==> config.mk <==
export PLATFORM = asap7
export DESIGN_NAME = prio_irq_encoder_flat
export DESIGN_NICKNAME = d
export VERILOG_FILES = /design/src/rtl/prio_irq_encoder_if.sv /design/src/rtl/prio_irq_encoder.sv /design/src/flat_wrapper.sv
export SDC_FILE = /design/constraint.sdc
export NUM_CORES = 1
export LEC_CHECK = 0
export ABC_AREA = 1
export BUFFER_PORTS_ARGS = -buffer_cell BUFx4_ASAP7_75t_R
export CORE_UTILIZATION = 55
export CORNER = BC
export CTS_CLUSTER_SIZE = 24
export DETAILED_ROUTE_END_ITERATION = 12
export PLACE_DENSITY_LB_ADDON = 0.1
export SYNTH_ARGS = -nofsm -noshare
export SYNTH_HDL_FRONTEND = slang
export SYNTH_SLANG_ARGS = --single-unit
==> constraint.sdc <==
# times in ps, capacitances in fF
create_clock -name clk -period 310 [get_ports clk]
set_input_delay 0 -clock clk [delete_from_list [all_inputs] [get_ports clk]]
set_output_delay 0 -clock clk [all_outputs]
set_load 10 [all_outputs]
==> src/rtl/prio_irq_encoder_if.sv <==
// Request/grant bundle between peripheral event lines, the priority encoder
// and the controller that services the granted channel.
interface prio_irq_encoder_if #(
  parameter int N  = 8,
  parameter int IW = $clog2(N)
);
  logic [N-1:0]  req;
  logic [N-1:0]  mask;
  logic          ack;
  logic          valid;
  logic [IW-1:0] index;
  logic          zero;
  logic [N-1:0]  pending;

  modport master (output req, mask, ack, input valid, index, zero, pending);
  modport slave  (input req, mask, ack, output valid, index, zero, pending);
endinterface

==> src/rtl/prio_irq_encoder.sv <==
// Registered priority encoder: sticky pending bits, enable mask, fixed or
// rotating selection, and a valid/ack handshake with a one-cycle bubble.
module prio_irq_encoder #(
  parameter int N       = 8,
  parameter int RR_MODE = 0
) (
  input  logic               clk,
  input  logic               rst,
  prio_irq_encoder_if.slave  bus
);
  localparam int IW = $clog2(N);

  typedef enum logic {S_IDLE, S_PRESENT} state_t;

  state_t        r_state;
  logic          r_valid;
  logic [IW-1:0] r_index;
  logic          r_zero;
  logic [N-1:0]  r_pending;
  logic [IW-1:0] r_rr_ptr;

  logic [N-1:0]  w_elig;
  logic [N-1:0]  w_clr;
  logic [N-1:0]  w_pend_next;
  logic [IW-1:0] w_sel;
  logic          w_accept;

  assign w_elig      = r_pending & bus.mask;
  assign w_accept    = bus.ack && r_valid;
  assign w_pend_next = (r_pending & ~w_clr) | bus.req;

  always_comb begin
    w_clr = '0;
    if (w_accept) w_clr[r_index] = 1'b1;
  end

  // Fixed: last hit in an upward scan is the highest index.
  // Rotating: first hit scanning down from r_rr_ptr with wrap.
  always_comb begin
    int  j;
    logic found;
    w_sel = '0;
    found = 1'b0;
    j     = 0;
    if (RR_MODE != 0) begin
      for (int i = 0; i < N; i++) begin
        j = int'(r_rr_ptr) - i;
        if (j < 0) j = j + N;
        if (!found && w_elig[j]) begin
          w_sel = IW'(j);
          found = 1'b1;
        end
      end
    end else begin
      for (int i = 0; i < N; i++)
        if (w_elig[i]) w_sel = IW'(i);
    end
  end

  always_ff @(posedge clk) begin
    if (rst) begin
      r_state   <= S_IDLE;
      r_valid   <= 1'b0;
      r_index   <= '0;
      r_zero    <= 1'b1;
      r_pending <= '0;
      r_rr_ptr  <= IW'(N - 1);
    end else begin
      r_pending <= w_pend_next;
      r_zero    <= ((w_pend_next & bus.mask) == '0);
      case (r_state)
        S_IDLE: begin
          if (w_elig != '0) begin
            r_index <= w_sel;
            r_valid <= 1'b1;
            r_state <= S_PRESENT;
          end
        end
        S_PRESENT: begin
          // Presented index stays frozen until accepted, even if masked.
          if (bus.ack) begin
            r_valid <= 1'b0;
            r_state <= S_IDLE;
            if (RR_MODE != 0)
              r_rr_ptr <= (r_index == '0) ? IW'(N - 1) : r_index - 1'b1;
          end
        end
        default: begin
          r_state <= S_IDLE;
          r_valid <= 1'b0;
        end
      endcase
    end
  end

  assign bus.valid   = r_valid;
  assign bus.index   = r_index;
  assign bus.zero    = r_zero;
  assign bus.pending = r_pending;
endmodule

==> src/flat_wrapper.sv <==
// flat-port wrapper written by rule: the top's interface ports become plain ports
module prio_irq_encoder_flat 
#(
  parameter int N       = 8,
  parameter int RR_MODE = 0
)
  (clk, rst, bus_req, bus_mask, bus_ack, bus_valid, bus_index, bus_zero, bus_pending);
  prio_irq_encoder_if #(.N(N)) bus_i ();
  input  logic clk;
  input  logic rst;
  input wire logic [$bits(bus_i.req)-1:0] bus_req;
  input wire logic [$bits(bus_i.mask)-1:0] bus_mask;
  input wire logic [$bits(bus_i.ack)-1:0] bus_ack;
  output wire logic [$bits(bus_i.valid)-1:0] bus_valid;
  output wire logic [$bits(bus_i.index)-1:0] bus_index;
  output wire logic [$bits(bus_i.zero)-1:0] bus_zero;
  output wire logic [$bits(bus_i.pending)-1:0] bus_pending;
  assign bus_i.req = bus_req;
  assign bus_i.mask = bus_mask;
  assign bus_i.ack = bus_ack;
  assign bus_valid = bus_i.valid;
  assign bus_index = bus_i.index;
  assign bus_zero = bus_i.zero;
  assign bus_pending = bus_i.pending;
  prio_irq_encoder #(.N(N), .RR_MODE(RR_MODE)) u_core (.clk(clk), .rst(rst), .bus(bus_i));
endmodule
==> impl_metrics.toml <==
[worst_hold_path]
whs_endpoint = "u_core.bus.pending[2]$_SDFF_PP0_"
worstHoldStart = "bus_req[2]"
hold_depth = 4
hp-class = "in -> reg"

[routing]
wl_um = 269
vias = 1116
first_pass_iters = 2
drc = 0
wl_m2_um = 94
route.m3.wl_um = 128
vias_per_cell = 5.47
wl_m4_um = 25
wl_per_cell_um = 1.32
antenna_left = 0
drt_iter0_markers = 25

[clock_tree]
clk_path_buf_depth = 2
clk_latency_ps = 31
clk_pin_slew_ps = 20
ctsHtreeMaxLevel = 1
clock-root-buffer = "BUFx2"
numCtsBuffers = 3
cts_tree = "done"
clock_sinks = 14

[global_routing]
grt_pass1_vias = 1149
grtUsageTotal = 0.0756
grt_max_degree = 10
grt_pass1_wl_um = 477
overflow = 0

[critical_path]
crit_type = "reg -> reg"
crit_fanout = 3
worstReg2RegEnd = "u_core.bus.index[0]$_SDFFE_PP0P_"
rr_worst_depth = 7
worst_path_most_repeated_cell = "NOR2x2"
cp-end-kind = "flip-flop"
arrival_ps = 172
critical_path.max_stage_delay_ps = 46
slowest_stage = "DFFHQNx1"
reg2reg_from = "u_core.bus.pending[2]$_SDFF_PP0_"
cp-start-kind = "flip-flop"
r2r_setup_slack_ps = 162
worstPathRequired_ps = 334
crit_chain = "NOR2x2, AO21x2, NOR2x2, INVx2, OAI21x1, NOR2x1, NOR2x2"

[layout]
fin_util = 0.809
multi_input_area_um2 = 7.71
antenna_cells = 0
ff_latch_area_um2 = 4.08
layout_commonest_cell = "BUFx4"
area_growth_pct = 42.0
mostFrequentLayoutCells = "BUFx4 (31), INVx1 (22), AOI21x1 (20), BUFx2 (20)"
drive_gt1_frac = 0.446
nFillCells = 136
final_net_count = 188

[timing]
min_period_ps = 148
slew_headroom = 0.858
fmax_ghz = 6.77
worst_hold_slack_ps = 0.371
period_share = 0.476
rsz0062_at_grt = "false"
drv_slew = 0
fin_worst_skew_ps = 1.90
hold_viol_final = 0
worst_slew_pin_slew_ps = 45.4
setup_violations = 0
tns_ps = 0

[pwr]
power_uw = 223
ir_worst_vdd_mv = 4.30
cellPowerDensity_nw_per_um2 = 11600
p_leak_uw = 0.0105

[die]
rows = 18
coreArea_um2 = 23.9
start_util = 0.570
dieArea_um2 = 48.6
fp.dieW_um = 6.97
die_y_um = 6.97
io_pins = 32

[yosys]
yosysSeqAreaShare = 0.300
netlist_area_um2 = 13.6
synth_nets = 136
netlist_instances = 117
avgSynthCellArea_um2 = 0.116
yosysUniqueCellTypes = 16
ys_ff_latch = 14
yosysWarnings = 1

[place]
hpwl_um = 224
gp_congestion = 0.489
portBuffers = 31

[flow_run]
drv_cap = 0

[run_status]
status = "finished, final reports clean"
==> layout make-up <==
cell class	count	area share
clock buffers	4	0.0174
inverters	33	0.0898
multi-input cells	69	0.399
flip-flops and latches	14	0.211
well taps	36	0.0543
repair buffers	48	0.228
==> repair_timing <==
item,4_1_cts,5_1_grt
endpoints found under the hold margin,11,1
resized for setup,0,0
setup buffers,0,0
hold buffers,16,1
==> where the power goes <==
group          switching (uW)  total, uW  internal, uW
clock network            23.7       44.5          20.8
logic                    61.4       97.6          36.2
registers                6.51       81.2          74.7
total                    91.7        223           132
==> sequential cells by signal, indices dropped and copies added (netlist names) <==
register and count:
u_core.bus.index 3, u_core.bus.pending 8, u_core.bus.valid 1, u_core.bus.zero 1, u_core.r_state 1
==> synth_stat cells, drive strengths merged <==
library cell  instances  area (um^2)
NAND3                 2        0.321
INV                  33         1.74
OA21                  4        0.408
AOI21                20         2.33
DFFHQN               14         4.08
NAND2                15         1.55
AO21                  1        0.102
OAI21                14         1.63
NOR2                 12         1.22
OAI22                 1        0.146
BUF                   1       0.0729
==> critical path: cells and delay by family, from the launching register on <==
family	cells	cell delay (ps)
buf+inv	1	6
compound gates	2	38
simple gates	4	49
flops	1	46
==> kinds of logic (layout without fill, tap and decap cells) <==
family          count (synthesis)  count (layout)  share of synthesized area
buf+inv                        34              85                      0.133
simple gates                   29              29                      0.227
flops                          14              14                      0.300
compound gates                 40              40                      0.340
==> metal layers <==
layer / track usage / part of all wire
M2: 0.147 / 0.35
M4: 0.0272 / 0.093
M7: 0 / 0
M3: 0.152 / 0.48
M6: 0 / 0
M5: 0.0443 / 0.074
==> how the worst max path moves through the flow <==
| stage | end | depth (start not counted) | slack, ps | from |
|---|---|---|---|---|
| 3_5_place_dp | u_core.bus.index[0]$_SDFFE_PP0P_ | 7 | 160 | u_core.bus.pending[2]$_SDFF_PP0_ |
| 5_1_grt | u_core.bus.index[2]$_SDFFE_PP0P_ | 7 | 158 | u_core.bus.pending[3]$_SDFF_PP0_ |
| 2_1_floorplan | u_core.bus.index[0]$_SDFFE_PP0P_ | 7 | 153 | u_core.bus.pending[3]$_SDFF_PP0_ |
| 6_report | u_core.bus.index[0]$_SDFFE_PP0P_ | 7 | 162 | u_core.bus.pending[2]$_SDFF_PP0_ |
| 3_3_place_gp | u_core.bus.index[0]$_SDFFE_PP0P_ | 7 | 161 | u_core.bus.pending[2]$_SDFF_PP0_ |
| 4_1_cts | u_core.bus.index[0]$_SDFFE_PP0P_ | 8 | 162 | u_core.bus.pending[4]$_SDFF_PP0_ |
==> metrics by stage <==
stage | setup WS, ps | cell area (um^2) | instances
final | 162 | 19.3 | 204
after global routing | 158 | 19.3 | 204
after CTS | 162 | 19.2 | 203
after detailed placement | 160 | 17.7 | 183
after global placement | 161 | 17.7 | 183
after floorplan | 153 | 13.6 | 117
Power figures use the tool's default switching activity.
